$ cat src/rtl/mem_port_arbiter_if.sv
// mem_port_arbiter_if: fetch, data and memory-side signals of the shared memory port
interface mem_port_arbiter_if #(parameter int CNT_W = 16);
  logic if_req, if_done, d_req, d_we, d_done;
  logic [31:0] if_addr, if_rdata, d_addr, d_wdata, d_rdata;
  logic mem_req, mem_we, mem_ready;
  logic [31:0] mem_addr, mem_wdata, mem_rdata;
  logic stall_if, stall_mem, err;
  logic [CNT_W-1:0] fetch_cnt, data_cnt;
  modport slave (
    input if_req, if_addr, d_req, d_we, d_addr, d_wdata, mem_rdata, mem_ready,
    output if_rdata, if_done, d_rdata, d_done, mem_req, mem_we, mem_addr, mem_wdata,
    output stall_if, stall_mem, err, fetch_cnt, data_cnt
  );
  modport master (
    output if_req, if_addr, d_req, d_we, d_addr, d_wdata, mem_rdata, mem_ready,
    input if_rdata, if_done, d_rdata, d_done, mem_req, mem_we, mem_addr, mem_wdata,
    input stall_if, stall_mem, err, fetch_cnt, data_cnt
  );
endinterface

$ cat src/rtl/mem_port_arbiter.sv
// mem_port_arbiter: round-robin IF/MEM sharing of one variable-latency memory port with timeout abort
module mem_port_arbiter #(
  parameter int TIMEOUT = 64,
  parameter int CNT_W = 16
) (
  input logic clk,
  input logic rst,
  mem_port_arbiter_if.slave bus
);
  typedef enum logic [1:0] {IDLE, FETCH, DATA} state_t;
  localparam int WW = $clog2(TIMEOUT + 1);
  state_t state, state_nxt;
  logic [WW-1:0] wait_cnt;
  logic [CNT_W-1:0] fetch_cnt, data_cnt;
  logic last_data, if_ok, d_ok, grant_if, grant_d, busy, fin, tout;
  assign bus.mem_req = busy;
  assign bus.stall_if = bus.if_req & ~bus.if_done;
  assign bus.stall_mem = bus.d_req & ~bus.d_done;
  assign bus.fetch_cnt = fetch_cnt;
  assign bus.data_cnt = data_cnt;
  always_comb begin
    if_ok = bus.if_req & ~bus.if_done;
    d_ok = bus.d_req & ~bus.d_done;
    grant_if = if_ok & (~d_ok | last_data);
    grant_d = d_ok & ~grant_if;
    busy = state != IDLE;
    fin = busy & bus.mem_ready;
    tout = busy & ~bus.mem_ready & (wait_cnt == WW'(TIMEOUT - 1));
    state_nxt = busy ? ((fin | tout) ? IDLE : state) : (grant_if ? FETCH : grant_d ? DATA : IDLE);
  end
  always_ff @(posedge clk)
    state <= rst ? IDLE : state_nxt;
  always_ff @(posedge clk) begin
    if (rst) begin
      wait_cnt <= '0;
      last_data <= 1'b1;
      bus.mem_we <= 1'b0;
      bus.mem_addr <= '0;
      bus.mem_wdata <= '0;
      bus.if_done <= 1'b0;
      bus.d_done <= 1'b0;
      bus.if_rdata <= '0;
      bus.d_rdata <= '0;
      bus.err <= 1'b0;
      fetch_cnt <= '0;
      data_cnt <= '0;
    end else begin
      bus.if_done <= (fin | tout) && state == FETCH;
      bus.d_done <= (fin | tout) && state == DATA;
      if (!busy && (grant_if || grant_d)) begin
        wait_cnt <= '0;
        last_data <= grant_d;
        bus.mem_we <= grant_d & bus.d_we;
        bus.mem_addr <= grant_d ? bus.d_addr : bus.if_addr;
        bus.mem_wdata <= grant_d ? bus.d_wdata : '0;
      end else if (busy && !fin)
        wait_cnt <= wait_cnt + 1'b1;
      // an aborted access returns zero data and leaves the counters alone
      if ((fin || tout) && state == FETCH)
        bus.if_rdata <= fin ? bus.mem_rdata : '0;
      if ((fin || tout) && state == DATA)
        bus.d_rdata <= (fin && !bus.mem_we) ? bus.mem_rdata : '0;
      if (fin && state == FETCH)
        fetch_cnt <= fetch_cnt + 1'b1;
      if (fin && state == DATA)
        data_cnt <= data_cnt + 1'b1;
      if (tout)
        bus.err <= 1'b1;
    end
  end
endmodule
$ cat src/flat_wrapper.sv
// flat-port wrapper written by rule: the top's interface ports become plain ports
module mem_port_arbiter_flat 
#(
  parameter int TIMEOUT = 64,
  parameter int CNT_W = 16
)
  (clk, rst, bus_if_req, bus_if_addr, bus_d_req, bus_d_we, bus_d_addr, bus_d_wdata, bus_mem_rdata, bus_mem_ready, bus_if_rdata, bus_if_done, bus_d_rdata, bus_d_done, bus_mem_req, bus_mem_we, bus_mem_addr, bus_mem_wdata, bus_stall_if, bus_stall_mem, bus_err, bus_fetch_cnt, bus_data_cnt);
  mem_port_arbiter_if #(.CNT_W(CNT_W)) bus_i ();
  input logic clk;
  input logic rst;
  input wire logic [$bits(bus_i.if_req)-1:0] bus_if_req;
  input wire logic [$bits(bus_i.if_addr)-1:0] bus_if_addr;
  input wire logic [$bits(bus_i.d_req)-1:0] bus_d_req;
  input wire logic [$bits(bus_i.d_we)-1:0] bus_d_we;
  input wire logic [$bits(bus_i.d_addr)-1:0] bus_d_addr;
  input wire logic [$bits(bus_i.d_wdata)-1:0] bus_d_wdata;
  input wire logic [$bits(bus_i.mem_rdata)-1:0] bus_mem_rdata;
  input wire logic [$bits(bus_i.mem_ready)-1:0] bus_mem_ready;
  output wire logic [$bits(bus_i.if_rdata)-1:0] bus_if_rdata;
  output wire logic [$bits(bus_i.if_done)-1:0] bus_if_done;
  output wire logic [$bits(bus_i.d_rdata)-1:0] bus_d_rdata;
  output wire logic [$bits(bus_i.d_done)-1:0] bus_d_done;
  output wire logic [$bits(bus_i.mem_req)-1:0] bus_mem_req;
  output wire logic [$bits(bus_i.mem_we)-1:0] bus_mem_we;
  output wire logic [$bits(bus_i.mem_addr)-1:0] bus_mem_addr;
  output wire logic [$bits(bus_i.mem_wdata)-1:0] bus_mem_wdata;
  output wire logic [$bits(bus_i.stall_if)-1:0] bus_stall_if;
  output wire logic [$bits(bus_i.stall_mem)-1:0] bus_stall_mem;
  output wire logic [$bits(bus_i.err)-1:0] bus_err;
  output wire logic [$bits(bus_i.fetch_cnt)-1:0] bus_fetch_cnt;
  output wire logic [$bits(bus_i.data_cnt)-1:0] bus_data_cnt;
  assign bus_i.if_req = bus_if_req;
  assign bus_i.if_addr = bus_if_addr;
  assign bus_i.d_req = bus_d_req;
  assign bus_i.d_we = bus_d_we;
  assign bus_i.d_addr = bus_d_addr;
  assign bus_i.d_wdata = bus_d_wdata;
  assign bus_i.mem_rdata = bus_mem_rdata;
  assign bus_i.mem_ready = bus_mem_ready;
  assign bus_if_rdata = bus_i.if_rdata;
  assign bus_if_done = bus_i.if_done;
  assign bus_d_rdata = bus_i.d_rdata;
  assign bus_d_done = bus_i.d_done;
  assign bus_mem_req = bus_i.mem_req;
  assign bus_mem_we = bus_i.mem_we;
  assign bus_mem_addr = bus_i.mem_addr;
  assign bus_mem_wdata = bus_i.mem_wdata;
  assign bus_stall_if = bus_i.stall_if;
  assign bus_stall_mem = bus_i.stall_mem;
  assign bus_err = bus_i.err;
  assign bus_fetch_cnt = bus_i.fetch_cnt;
  assign bus_data_cnt = bus_i.data_cnt;
  mem_port_arbiter #(.TIMEOUT(TIMEOUT), .CNT_W(CNT_W)) u_core (.clk(clk), .rst(rst), .bus(bus_i));
endmodule
$ cat config.mk
export PLATFORM = ihp-sg13g2
export DESIGN_NAME = mem_port_arbiter_flat
export DESIGN_NICKNAME = d
export VERILOG_FILES = /design/src/rtl/mem_port_arbiter_if.sv /design/src/rtl/mem_port_arbiter.sv /design/src/flat_wrapper.sv
export SDC_FILE = /design/constraint.sdc
export NUM_CORES = 1
export LEC_CHECK = 0
export ABC_AREA = 0
export BUFFER_PORTS_ARGS = -buffer_cell sg13g2_buf_2
export CAP_MARGIN = 20
export CORE_ASPECT_RATIO = 1.5
export CORE_MARGIN = 20
export CORE_UTILIZATION = 37
export CTS_CLUSTER_SIZE = 7
export DETAILED_ROUTE_END_ITERATION = 7
export PLACE_DENSITY = 0.66
export SYNTH_ARGS = -nofsm -noshare
export SYNTH_HDL_FRONTEND = slang
export SYNTH_SLANG_ARGS = --single-unit
$ cat constraint.sdc
create_clock -name clk -period 1.87 [get_ports clk]
set_input_delay 0.187 -clock clk [delete_from_list [all_inputs] [get_ports clk]]
set_output_delay 0.187 -clock clk [all_outputs]
set_load 0.05 [all_outputs]
$ cat ihp-sg13g2_excerpts/config.mk
# Some lines of ihp-sg13g2/config.mk
# The design's config.mk overrides what is set with ?=.
export DONT_USE_CELLS += \
sg13g2_lgcp_1 \
sg13g2_sighold \
sg13g2_slgcp_1 \
sg13g2_dfrbp_2
export IO_PLACER_V ?= Metal2
export IO_PLACER_H ?= Metal3
export CORE_MARGIN ?= 17.5
export PLACE_DENSITY ?= 0.65
export MIN_ROUTING_LAYER    ?= Metal2
export MAX_ROUTING_LAYER    ?= Metal5
$ cat ihp-sg13g2_excerpts/tech.lef
# Some lines of ihp-sg13g2/lef/sg13g2_tech.lef
LAYER Metal1
  TYPE ROUTING ;
  DIRECTION HORIZONTAL ;
  PITCH 0.42 ;
  WIDTH 0.16 ;
END Metal1
LAYER Metal2
  TYPE ROUTING ;
  DIRECTION VERTICAL ;
  PITCH 0.48 ;
  WIDTH 0.20 ;
END Metal2
LAYER Metal3
  TYPE ROUTING ;
  DIRECTION HORIZONTAL ;
  PITCH 0.42 ;
  WIDTH 0.20 ;
END Metal3
LAYER Metal4
  TYPE ROUTING ;
  DIRECTION VERTICAL ;
  PITCH 0.48 ;
  WIDTH 0.20 ;
END Metal4
LAYER Metal5
  TYPE ROUTING ;
  DIRECTION HORIZONTAL ;
  PITCH 0.42 ;
  WIDTH 0.20 ;
END Metal5
# Some lines of ihp-sg13g2/lef/sg13g2_stdcell.lef
SITE CoreSite
  CLASS CORE ;
  SIZE 0.48 BY 3.78 ;
END CoreSite
$ cat ihp-sg13g2_excerpts/setRC.tcl
# Some lines of ihp-sg13g2/setRC.tcl
# kohm/um and pF/um, for estimates until the routed wires are extracted.
set_layer_rc -layer Metal2 -resistance 2.53519E-03 -capacitance 1.69121E-04
set_layer_rc -layer Metal3 -resistance 1.54329E-03 -capacitance 1.82832E-04
set_layer_rc -layer Metal4 -resistance 6.31424E-04 -capacitance 1.66454E-04
set_layer_rc -layer Metal5 -resistance 6.84051E-04 -capacitance 8.57431E-05
set_wire_rc -signal -resistance 2.07259E-03 -capacitance 1.73072E-04
set_wire_rc -clock -resistance 2.48603E-03 -capacitance 1.44812E-04
$ cat ihp-sg13g2_excerpts/cells.lib
/* An excerpt, not the whole library; the values are those that the flow read. Cells: for some kinds
   of gate, the type with the most total area after synthesis of run 1. Some cells of the worst
   setup path after synthesis of run 1 are included. Some of that path's arcs have their delay
   table, with only the index points near the path's slews and loads. Where several tables fit an
   arc's edges, the slowest sets its delay; tables that set no delay on this path are left out. The
   other tables are samples, cut to their first index points. Everything else is left out. */
/* ihp-sg13g2/lib/sg13g2_stdcell_typ_1p20V_25C.lib */
library (sg13g2_stdcell_typ_1p20V_25C) {
  delay_model : table_lookup;
  capacitive_load_unit (1,pf);
  leakage_power_unit : "1pW";
  time_unit : "1ns";
  voltage_unit : "1V";
  input_threshold_pct_fall : 50;
  input_threshold_pct_rise : 50;
  nom_temperature : 25;
  nom_voltage : 1.2;
  output_threshold_pct_fall : 50;
  output_threshold_pct_rise : 50;
  slew_lower_threshold_pct_fall : 20;
  slew_lower_threshold_pct_rise : 20;
  slew_upper_threshold_pct_fall : 80;
  slew_upper_threshold_pct_rise : 80;
  operating_conditions (sg13g2_stdcell_typ_1p20V_25C) {
    process : 1;
    temperature : 25;
    voltage : 1.2;
  }
  lu_table_template (TIMING_DELAY_7x7ds1) {
    variable_1 : input_net_transition;
    variable_2 : total_output_net_capacitance;
  }
  power_lut_template (passive_POWER_7x1ds1) {
    variable_1 : input_transition_time;
  }
  cell (sg13g2_a21oi_1) {
    area : 9.072;
    cell_leakage_power : 114.477;
    pin (Y) {
      direction : "output";
      function : "!((A1*A2)+B1)";
      max_capacitance : 0.3;
    }
    pin (A1) {
      direction : "input";
      capacitance : 0.00301392;
    }
    pin (A2) {
      direction : "input";
      capacitance : 0.00304949;
    }
    pin (B1) {
      direction : "input";
      capacitance : 0.00287829;
    }
  }
  cell (sg13g2_dfrbpq_1) {
    area : 48.9888;
    cell_leakage_power : 510.516;
    pin (Q) {
      direction : "output";
      function : "IQ";
      max_capacitance : 0.3;
      timing () {
        related_pin : "CLK";
        timing_sense : non_unate;
        timing_type : rising_edge;
        cell_rise (TIMING_DELAY_7x7ds1) {
          index_1 ("0.0186, 0.0966, 0.174");
          index_2 ("0.039, 0.0648");
          values ( \
            "0.264872, 0.336742", \
            "0.303134, 0.374646", \
            "0.328671, 0.400172" \
          );
        }
      }
    }
    pin (CLK) {
      direction : "input";
      capacitance : 0.00276968;
      internal_power () {
        rise_power (passive_POWER_7x1ds1) {
          index_1 ("0.0186, 0.0966, 0.174");
          values ( \
            "0.0110468, 0.0106605, 0.0106869" \
          );
        }
      }
    }
    pin (D) {
      direction : "input";
      capacitance : 0.00141962;
    }
    pin (RESET_B) {
      direction : "input";
      capacitance : 0.00508666;
    }
    ff (IQ,IQN) {
      clear : "RESET_B'";
      clocked_on : "CLK";
      next_state : "D";
    }
  }
  cell (sg13g2_mux2_1) {
    area : 18.144;
    pin (X) {
      direction : "output";
      function : "(!S*A0)+(S*A1)";
      max_capacitance : 0.3;
      timing () {
        related_pin : "S";
        timing_sense : negative_unate;
        timing_type : combinational;
        when : "(A0 * !A1)";
        cell_fall (TIMING_DELAY_7x7ds1) {
          index_1 ("0.0186, 0.0966");
          index_2 ("0.001, 0.0234");
          values ( \
            "0.138607, 0.204684", \
            "0.171992, 0.237997" \
          );
        }
      }
    }
    pin (A0) {
      direction : "input";
      capacitance : 0.00278055;
    }
    pin (A1) {
      direction : "input";
      capacitance : 0.00288461;
    }
    pin (S) {
      direction : "input";
      capacitance : 0.00505031;
    }
  }
  cell (sg13g2_nand2_1) {
    area : 7.2576;
    cell_leakage_power : 81.2456;
    pin (Y) {
      direction : "output";
      function : "!(A*B)";
      max_capacitance : 0.3;
    }
    pin (A) {
      direction : "input";
      capacitance : 0.00288593;
    }
    pin (B) {
      direction : "input";
      capacitance : 0.00297812;
    }
  }
  cell (sg13g2_nand4_1) {
    area : 10.8864;
    pin (Y) {
      direction : "output";
      function : "!(A*B*C*D)";
      max_capacitance : 0.3;
      timing () {
        related_pin : "B";
        timing_sense : negative_unate;
        timing_type : combinational;
        cell_fall (TIMING_DELAY_7x7ds1) {
          index_1 ("0.174, 0.3294, 0.6408");
          index_2 ("0.001, 0.0234");
          values ( \
            "0.115536, 0.311595", \
            "0.142168, 0.366828", \
            "0.179651, 0.458491" \
          );
        }
      }
    }
    pin (A) {
      direction : "input";
      capacitance : 0.00287103;
    }
    pin (B) {
      direction : "input";
      capacitance : 0.00301034;
    }
    pin (C) {
      direction : "input";
      capacitance : 0.00302907;
    }
    pin (D) {
      direction : "input";
      capacitance : 0.00299934;
    }
  }
  cell (sg13g2_nor4_2) {
    area : 21.7728;
    pin (Y) {
      direction : "output";
      function : "!(A+B+C+D)";
      max_capacitance : 0.6;
      timing () {
        related_pin : "C";
        timing_sense : negative_unate;
        timing_type : combinational;
        cell_rise (TIMING_DELAY_7x7ds1) {
          index_1 ("0.174, 0.3294");
          index_2 ("0.001, 0.0468");
          values ( \
            "0.13108, 0.416917", \
            "0.153907, 0.466131" \
          );
        }
      }
    }
    pin (A) {
      direction : "input";
      capacitance : 0.00575888;
    }
    pin (B) {
      direction : "input";
      capacitance : 0.00571716;
    }
    pin (C) {
      direction : "input";
      capacitance : 0.00567206;
    }
    pin (D) {
      direction : "input";
      capacitance : 0.00553397;
    }
  }
  cell (sg13g2_o21ai_1) {
    area : 9.072;
    cell_leakage_power : 126.64;
    pin (Y) {
      direction : "output";
      function : "!((A1+A2)*B1)";
      max_capacitance : 0.3;
    }
    pin (A1) {
      direction : "input";
      capacitance : 0.00337155;
    }
    pin (A2) {
      direction : "input";
      capacitance : 0.0033406;
    }
    pin (B1) {
      direction : "input";
      capacitance : 0.00320963;
    }
  }
}
After elaboration in Yosys (flattened, before gate mapping)
Cells that the tools add are included.
Storage, ports and cells
  logic and storage cells: 59
  register bits after elaboration: 174
Cells by class
  equality and inequality tests: 4
  $add $sub $neg: 3
  muxes and demuxes: 8
  bitwise gates (word level): 15
  reductions and logical operators: 16
Operators with widths (count)
  32-bit 2-to-1 mux: 4
  16-bit by 1-bit adder with 16-bit output, second input constant: 2
  1-bit logical AND: 9
  1-bit AND: 8
  2-bit 2-to-1 mux: 4
  7-bit by 1-bit adder with 7-bit output, second input constant: 1
  7-bit by 6-bit equality test with 1-bit output, second input constant: 1
  1-bit inverter: 5
  1-bit logical NOT: 3
  2-bit by 1-bit equality test with 1-bit output, second input constant: 1
  2-bit equality test, second input constant: 1
  1-bit logical OR: 2
  2-bit != test, second input constant: 1
  1-bit bitwise OR: 2
  2-bit nonzero test: 1
  2-bit OR reduction: 1

Longest topological paths before layout
Gate-level depths: netlist of run 1.
  depth after elaboration: 10
  depth in mapped cells: 8
  mapped depth without buffers: 5

Worst setup path after synthesis of run 1
No wires, ideal clock.
  path type: flip-flop to flip-flop
  from: register u_core.fetch_cnt[1] (netlist: u_core.bus.fetch_cnt[1])
  to: register u_core.fetch_cnt[9] (netlist: u_core.bus.fetch_cnt[9])
  arrival time: 1.184 ns
  path slack: 0.564 ns
  period minus slack after synthesis: 1.306 ns
  library setup time: 0.122 ns
  buffers on the path: 0
  stages on the path, launching flop included: 5
  path through: dfrbpq_1 nand4_1 nor4_2 nor2b_1 mux2_1
On the way
  longest elaborated chain between the ends: 1
Ends and longest elaborated chain
  start, declared: line mem_port_arbiter.sv:14  | logic [CNT_W-1:0] fetch_cnt, data_cnt;
  start signal, assigned: line mem_port_arbiter.sv:64  | fetch_cnt <= fetch_cnt + 1'b1;
  16-bit by 1-bit adder with 16-bit output: line mem_port_arbiter.sv:64
Every way passes these cells.
A chain may end at the register's enable or synchronous reset.

Final worst setup path of run 1
  from: register, netlist name u_core.bus.d_done
  to: output port bus_stall_mem
On the way
  longest elaborated chain between the ends: 2
Ends and longest elaborated chain
  1-bit inverter: line mem_port_arbiter.sv:18  | assign bus.stall_mem = bus.d_req & ~bus.d_done;
  1-bit AND: line mem_port_arbiter.sv:18
  end, declared: line flat_wrapper.sv:28  | output wire logic [$bits(bus_i.stall_mem)-1:0] bus_stall_mem;
Every way passes these cells.

Use of the excerpt's cells after synthesis of run 1
Cells by type
  dfrbpq_1: count 174, area 8524.1 um^2
  o21ai_1: count 140, area 1270.1 um^2
  nand2_1: count 143, area 1037.8 um^2
  a21oi_1: count 49, area 444.5 um^2
  mux2_1: count 7, area 127.0 um^2
  nand4_1: count 11, area 119.8 um^2
  nor4_2: count 1, area 21.8 um^2
  other types (27): count 365, area 3437.1 um^2
  total: count 890, area 14982.1 um^2

Cell delays on the worst setup path before layout of run 1
No wires, ideal clock.
Start of the path
  path type: flip-flop to flip-flop
  clock arrival at the launching flip-flop: 0.0000 ns
Arcs
  dfrbpq_1: timing arc CLK -> Q, edges rise -> rise, input transition 0.0000 ns, output load 0.0646 pF, arc delay 0.3270 ns
  nand4_1: timing arc B -> Y, edges rise -> fall, input transition 0.2681 ns, output load 0.0113 pF, arc delay 0.2299 ns
  nor4_2: timing arc C -> Y, edges fall -> rise, input transition 0.1930 ns, output load 0.0259 pF, arc delay 0.2911 ns
  nor2b_1: timing arc B_N -> Y, edges rise -> rise, input transition 0.2842 ns, output load 0.0051 pF, arc delay 0.1729 ns
  mux2_1: timing arc S -> X, edges rise -> fall, input transition 0.0729 ns, output load 0.0014 pF, arc delay 0.1631 ns
End of the path
  arrival time: 1.1840 ns
  data required time: 1.7480 ns
  path slack: 0.5640 ns

==> reports/qor.yml, run 1 <==
yosys:
  synth_flop_cell: "dfrbpq_1"
  syn_area_per_cell_um2: 16.8
  yosysTopAreaCell: "dfrbpq_1"
  synth_area_um2: 15000
  ys_seq_elements: 174
  synthTopCellsByArea: "dfrbpq_1 57%, o21ai_1 8.5%, nand2_1 6.9%"
  syn_inst: 890
  ys_warn_count: 1
  synth.most_common_cell: "dfrbpq_1"
  synth.top_cell.area_share_pct: 56.9
  yosysSeqAreaShare_pct: 56.9
  synthTopCellsByCount: "174 x dfrbpq_1, 143 x nand2_1, 140 x o21ai_1"
  synth_cell_types: 34
critical_path:
  ff2ff_setup_slack_ps: 420
  cpPeakStageDelay_ps: 190
  path_common_cell: "buf_1"
  setup.worst_path.end_class: "output port"
  startpoint_type: "flop"
  critical_path_class: "reg2out"
  r2r_end: "u_core.bus.d_rdata[24]$_SDFFE_PP0P_"
  crit_family: "buffers and inverters"
  crit_start: "u_core.bus.d_done$_SDFF_PP0_"
  r2r_start: "u_core.state[1]$_SDFFE_PP0P_"
  crit_cells: 5
  r2r_cells: 6
  crit_required_ps: 1680
  path_cells: "nand2b_1 -> inv_2 -> buf_1 -> buf_1 -> buf_2"
  worstPathArrival_ps: 1380
  cp_slowest_cell: "buf_2"
  cp-endpoint: "bus_stall_mem"
  worst-path-max-fanout: 8
  path_buf_inv: 4
clock_network:
  cts_tree: "done"
  cts_buffers: 49
  clock_path_buffers: 3
  clock-sinks: 174
  htree_levels: 5
  cts_root_buf: "buf_8"
  post_cts_resized: 0
  worst_skew_pair.late_latency_ps: 380
  postCtsSetupRepairBufs: 0
  clk_transition_reported_paths_ps: 30
global_routing:
  grtUsagemetal4_pct: 0
  metal3_usage_pct: 13.2
  grt_pass1_wl_um: 56900
  metal2_usage_pct: 21.9
  top_usage_layer: "Metal2"
  grt_pass1_vias: 8010
  grtUsageTotal_pct: 8.52
  antenna_found_initial: 0
  grt_max_degree: 17
  overflow: 0
detailed_routing:
  vias: 7763
  dr_wl_metal3_um: 16800
  firstDrtPassIters: 4
  remaining_drc_errors: 0
  antenna_left: 0
  wl_metal4_um: 424
  vias_per_cell: 5.11
  drt_iter0_drc: 382
  routed_wl_um: 37600
  wl_metal2_um: 20400
  wire_per_inst_um: 24.8
place:
  dp_slack_ps: 406
  dp_hpwl_um: 30000
  placed_cells: 1391
  dpl_cell_area_um2: 19100
  port_buffers: 300
  globalplace.congestion: 0.585
power_and_ir_drop:
  pwr_density_cell_nw_per_um2: 478
  vdd_drop_max_mv: 5.18
  switching_share_pct: 20.1
  p_comb_share_pct: 11.7
  p_clk_share_pct: 36.4
  internal_power_mw: 8.30
  p_leak_nw: 1250
  power.share.sequential_pct: 51.9
  switchingPower_mw: 2.09
final_layout:
  layout.cells.non_filler: 1519
  nets: 1641
  final_core_util_pct: 54.9
  area_delta_synth_final_pct: 45.1
  final_layout_size_suffix_gt1_share_pct: 23.8
  fin_area_um2: 21700
  n_antenna_cell: 0
  nFillCells: 2229
floorplanning:
  die_h_um: 286
  core_area_um2: 39600
  num_io_pins: 301
  dieArea_um2: 58500
  tapCellCount: 0
  rows: 64
  die_w_um: 204
  start_util_pct: 37.8
timing:
  drv_fanout: 1
  tns_ps: 0
  tightest_slew_ps: 401
  timing.fmax_mhz: 639
  clock_skew_ps: 5.59
  drv_slew: 0
  relSlewSlack_pct: 84.0
  min_period_ps: 1560
  period_share_pct: 83.6
  setup_slack_ps: 306
  setup_viol: 0
  final_hold_viol_count: 0
  rsz0062_at_grt: "false"
min_path:
  hold_class: "in2reg"
status:
  status: "complete, but fails checks"
  failed_checks: "fanout limit"
run:
  cap_violations: 0
layer usage:
layer / up-vias / share of wire, %
Metal5: - / 0.013
Metal4: 2 / 1.1
Metal3: 87 / 45
Metal2: 3445 / 54
Metal1: 4229 / -
cell type report:
| class | instances | area [um2] | area share, % |
|---|---|---|---|
| multi-input cells | 600 | 5610 | 25.8 |
| repair buffers | 464 | 4510 | 20.8 |
| clock buffers | 49 | 1500 | 6.92 |
| tie cells | 174 | 1260 | 5.81 |
| flip-flops and latches | 174 | 8520 | 39.2 |
| inverters | 44 | 243 | 1.12 |
| clock inverters | 14 | 76.2 | 0.351 |
flip-flops by register name, indices dropped and copies added (netlist names):
signal                flops
u_core.wait_cnt           7
u_core.state              2
u_core.bus.if_rdata      32
u_core.bus.if_done        1
u_core.bus.d_rdata       32
u_core.bus.mem_wdata     32
u_core.bus.mem_addr      32
u_core.last_data          1
u_core.bus.mem_we         1
u_core.bus.data_cnt      16
u_core.bus.d_done         1
u_core.bus.fetch_cnt     16
u_core.bus.err            1
how the worst min path moves through the flow:
| stage | from | to | slack (ps) | depth (start not counted) |
|---|---|---|---|---|
| 2_1_floorplan | bus_mem_rdata[0] | u_core.bus.d_rdata[0]$_SDFFE_PP0P_ | 280 | 2 |
| 3_3_place_gp | u_core.bus.d_rdata[12]$_SDFFE_PP0P_ | u_core.bus.d_rdata[12]$_SDFFE_PP0P_ | 280 | 2 |
| 3_5_place_dp | u_core.bus.err$_SDFFE_PP0P_ | u_core.bus.err$_SDFFE_PP0P_ | 280 | 2 |
| 4_1_cts | bus_d_addr[5] | u_core.bus.mem_addr[5]$_SDFFE_PP0P_ | 20 | 3 |
| 5_1_grt | bus_d_addr[5] | u_core.bus.mem_addr[5]$_SDFFE_PP0P_ | 30 | 3 |
| 6_report | bus_d_addr[0] | u_core.bus.mem_addr[0]$_SDFFE_PP0P_ | 50 | 3 |
cells in the final DEF (no fill, tap or decap), types with 2 or more instances in the layout:
cell type,netlist,final
nor2b_1,44,44
and4_1,5,5
nand2_1,143,143
buf_8,2,33
o21ai_1,140,140
xnor2_1,11,11
nor2_1,33,33
or2_1,2,2
dlygate4sd3_1,0,65
nand2b_1,4,4
and2_1,5,5
buf_16,0,16
dfrbpq_1,174,174
inv_1,42,56
nand3_1,43,43
buf_2,19,306
a22oi_1,32,32
a21o_1,34,34
inv_2,2,2
mux2_1,7,7
nor3_1,8,8
tiehi,1,174
xor2_1,10,10
nand4_1,11,11
buf_1,48,93
or3_1,8,8
a21oi_1,49,49
nand3b_1,4,4
repair_timing:
action / CTS / global route
hold endpoints to repair: 72 / 0
hold buffers: 65 / 0
endpoints found under the setup margin: 0 / 0
tightest hold or removal path, delay by kind of cell:
| family | cells | cell delay, ps |
|---|---|---|
| compound gates | 2 | 150 |
| buf+inv | 1 | 60 |
power groups by stage:
stage	logic (mW)	clock network, mW	registers [mW]
after floorplan	0.396	0	5.76
after global placement	1.12	0	5.43
after detailed placement	1.13	0	5.44
after CTS	1.22	3.85	5.40
after global routing	1.31	4.01	5.41
final	1.22	3.78	5.40
logic make-up (layout without fill, tap and decap cells):
family	after synthesis	after routing	share of synthesized area [%]
xor+xnor	21	21	2.03
simple gates	317	317	17.9
flops	174	174	56.9
buf+inv	115	571	5.61
compound gates	255	255	16.6
other cells	1	174	0.0484
mux	7	7	0.848
through the flow:
step / hold slack (ps) / total power [mW]
2_1_floorplan: 283 / 6.15
3_3_place_gp: 281 / 6.55
3_5_place_dp: 283 / 6.57
4_1_cts: 19.1 / 10.5
5_1_grt: 30.7 / 10.7
6_report: 52.3 / 10.4
Power figures use the tool's default switching activity.
==> run 2, diff against run 1 <==
- ABC_AREA: 0 -> 1
- PLACE_DENSITY: 0.66 -> 0.69
- clock period: 1.87 -> 1.4 ns (I/O delays scaled with it)
==> run 2 against run 1 <==
  * The flow finishes with violations (fanout limit, setup timing)
  * Largest cell class unchanged
  * Flip-flop and latch count stayed put
  * Global-route usage is 0.50 points higher
  * First-iteration DRC count is 18% higher
  * Sequential share of layout area hardly changed
  * Register-to-register slack worse by 430 ps
  * Via count is 2.9% lower
  * Routed wire length is 2.0% lower
  * Design area is 0.27% higher
==> reports/qor.yml, run 2 <==
critical_path:
  crit_start: "u_core.state[1]$_SDFFE_PP0P_"
  cp-endpoint: "u_core.bus.data_cnt[15]$_SDFFE_PP0P_"
  r2r_cells: 10  # +4
  crit_required_ps: 1650  # -30 ps
  ff2ff_setup_slack_ps: -5  # -430 ps
  worstPathArrival_ps: 1660  # +280 ps
  r2r_start: "u_core.state[1]$_SDFFE_PP0P_"
  setup.worst_path.end_class: "flop"
  startpoint_type: "flop"
  r2r_end: "u_core.bus.data_cnt[15]$_SDFFE_PP0P_"
  critical_path_class: "reg2reg"
  worst-path-max-fanout: 4  # -4
timing:
  holdWs_ps: 25.6  # -26.7 ps
  setup_slack_ps: -5.18  # -311 ps
  period_share_pct: 100
  drv_slew: 0  # unchanged
  tightest_slew_ps: 328  # -73.0 ps
  min_period_ps: 1410
  setup_viol: 1  # +1
  rsz0062_at_grt: "true"
  relSlewSlack_pct: 86.9  # +2.9 points
  timing.fmax_mhz: 712
  clock_skew_ps: 6.12  # +0.529 ps
  drv_fanout: 1  # unchanged
  final_hold_viol_count: 0  # unchanged
global_routing:
  grt_max_degree: 17  # unchanged
  overflow: 0  # unchanged
  grt_pass1_vias: 7871  # -1.7%
  grt_pass1_wl_um: 55700  # -2.2%
  grtUsageTotal_pct: 9.02  # +0.50 points
  antenna_found_initial: 0  # unchanged
place:
  dp_hpwl_um: 28400  # -5.4%
  globalplace.congestion: 0.603  # +3.0%
  dp_slack_ps: -8.17  # -414 ps
  dpl_cell_area_um2: 18400  # -3.6%
  placed_cells: 1315  # -5.5%
  port_buffers: 300  # unchanged
clock_network:
  cts_tree: "done"
  clock-sinks: 174  # unchanged
  clock_path_buffers: 3  # unchanged
  clk_transition_reported_paths_ps: 30  # about the same
  worst_skew_pair.late_latency_ps: 370  # about the same
  cts_root_buf: "buf_8"
  htree_levels: 5  # unchanged
  cts_buffers: 49  # unchanged
power_and_ir_drop:
  p_leak_nw: 1070  # -15%
  pwr_density_cell_nw_per_um2: 622  # +30%
  vdd_drop_max_mv: 8.49  # +64%
yosys:
  synthSimpleGateAreaFrac_pct: 18.4  # +0.51 points
  synth_area_um2: 13600  # -9.2%
  synth.top_cell.area_share_pct: 62.7  # +5.8 points
  synthTopCellsByArea: "dfrbpq_1 63%, nor2_1 5.9%, a22oi_1 5.2%"
  synth-compound-area-share_pct: 14.5  # -2.2 points
  synth.most_common_cell: "dfrbpq_1"
  synth_xor_area_share_pct: 0  # -2.0 points
  ys_seq_elements: 174  # unchanged
  muxShareOfSynthArea_pct: 0  # -0.85 points
  synth_comb_area_leader: "simple AND/OR/NAND/NOR gates"
  synth_flop_cell: "dfrbpq_1"
  synth_cell_types: 20  # -41%
  yosysSeqAreaShare_pct: 62.7  # +5.8 points
  synthTopCellsByCount: "174 x dfrbpq_1, 110 x nor2_1, 70 x o21ai_1"
  syn_inst: 774  # -13%
  ys_warn_count: 1  # unchanged
  yosysTopAreaCell: "dfrbpq_1"
  syn_area_per_cell_um2: 17.6  # +4.4%
floorplanning:
  dieArea_um2: 54000  # -7.7%
  rows: 61  # -4.7%
  tapCellCount: 0  # unchanged
  core_area_um2: 36000  # -9.2%
  die_w_um: 197  # -3.8%
  die_h_um: 275  # -4.1%
  start_util_pct: 37.8  # about the same
  num_io_pins: 301  # unchanged
detailed_routing:
  vias_per_cell: 5.06  # -0.96%
  remaining_drc_errors: 0  # unchanged
  firstDrtPassIters: 4  # unchanged
  wire_per_inst_um: 24.7  # about the same
  routed_wl_um: 36900  # -2.0%
  vias: 7537  # -2.9%
  antenna_left: 0  # unchanged
  drt_iter0_drc: 449  # +18%
status:
  status: "complete, but fails checks"
  failed_checks: "fanout limit, setup timing"
final_layout:
  nets: 1611  # -1.8%
  multiInputGateArea_um2: 4560  # -19%
  fin_area_um2: 21800  # +0.27%
  mostFrequentLayoutCell: "buf_2"
  layout.cells.non_filler: 1489  # -2.0%
  regArea_um2: 8540  # +0.19%
  n_antenna_cell: 0  # unchanged
  final_layout_size_suffix_gt1_share_pct: 29.5  # +5.7 points
  layout_common_cells: "325 x buf_2, 174 x tiehi, 165 x dfrbpq_1"
  area_delta_synth_final_pct: 60.3
  nFillCells: 1795  # -19%
  final_core_util_pct: 60.6  # +5.7 points
min_path:
  hold_class: "in2reg"
run:
  cap_violations: 0  # unchanged
[run 2: area by class of cell]
class                      count  share of cell area, %
clock buffer                  49                   6.90
clock inverter                14                  0.350
inverter                      36                  0.999
multi-input combinational    509                   20.9
sequential                   174                   39.2
tie                          174                   5.79
timing repair buffer         533                   25.8
[run 2: worst min-delay path by stage]
stage                                                    start                                    to  slack [ps]  cells after the start
after CTS                                       bus_d_addr[28]  u_core.bus.mem_addr[28]$_SDFFE_PP0P_         0.6                      3
final                                           bus_d_addr[16]  u_core.bus.mem_addr[16]$_SDFFE_PP0P_          30                      3
after global routing                           bus_if_addr[25]  u_core.bus.mem_addr[25]$_SDFFE_PP0P_           6                      4
after global placement    u_core.bus.mem_wdata[2]$_SDFFE_PP0P_  u_core.bus.mem_wdata[2]$_SDFFE_PP0P_         280                      2
after detailed placement    u_core.bus.d_rdata[7]$_SDFFE_PP0P_    u_core.bus.d_rdata[7]$_SDFFE_PP0P_         290                      2
after floorplan                                 bus_d_wdata[2]  u_core.bus.mem_wdata[2]$_SDFFE_PP0P_         250                      2
[run 2: timing repair]
| action | in CTS | in global routing |
|---|---|---|
| hold endpoints to repair | 129 | 1 |
| hold buffers | 97 | 1 |
| resized for setup | 2 | 33 |
| setup endpoints to repair | 4 | 89 |
| pin swaps | 1 | 6 |
| setup buffers | 8 | 8 |
[run 2: routing by layer]
metal   GRT usage [%]  wire [um]  vias up
Metal1              -          -     4051
Metal2           23.0      19900     3357
Metal3           13.7      15700      129
Metal4          0.454       1160        0
Metal5              0          0        -
[run 2: stage by stage]
step                      setup TNS, ps  power (mW)
after global placement                0        8.37
after detailed placement          -8.17        8.39
after floorplan                   -84.0        7.82
final                             -5.18        13.6
after global routing               -683        14.0
after CTS                             0        13.6
[run 2: power by group]
part / internal, mW / switching (mW)
Clock: 3.42 / 1.61
Combinational: 0.595 / 0.860
Sequential: 6.99 / 0.0735
[run 2: cell families after synthesis]
family / count (synthesis)
AO/OA/AOI/OAI: 204
buffers and inverters: 90
other: 1
flip-flops: 174
AND/OR/NAND/NOR: 305
[run 2: critical path, stage by stage, from the launching register on]
cell and delay, ps:
dfrbpq_2 200, nand3_1 120, nor2_2 70, nand4_1 170, nor3_2 140, nand4_1 110
buf_2 120, nor3_2 120, nand2_1 90, nand2b_1 50, nor2b_1 100
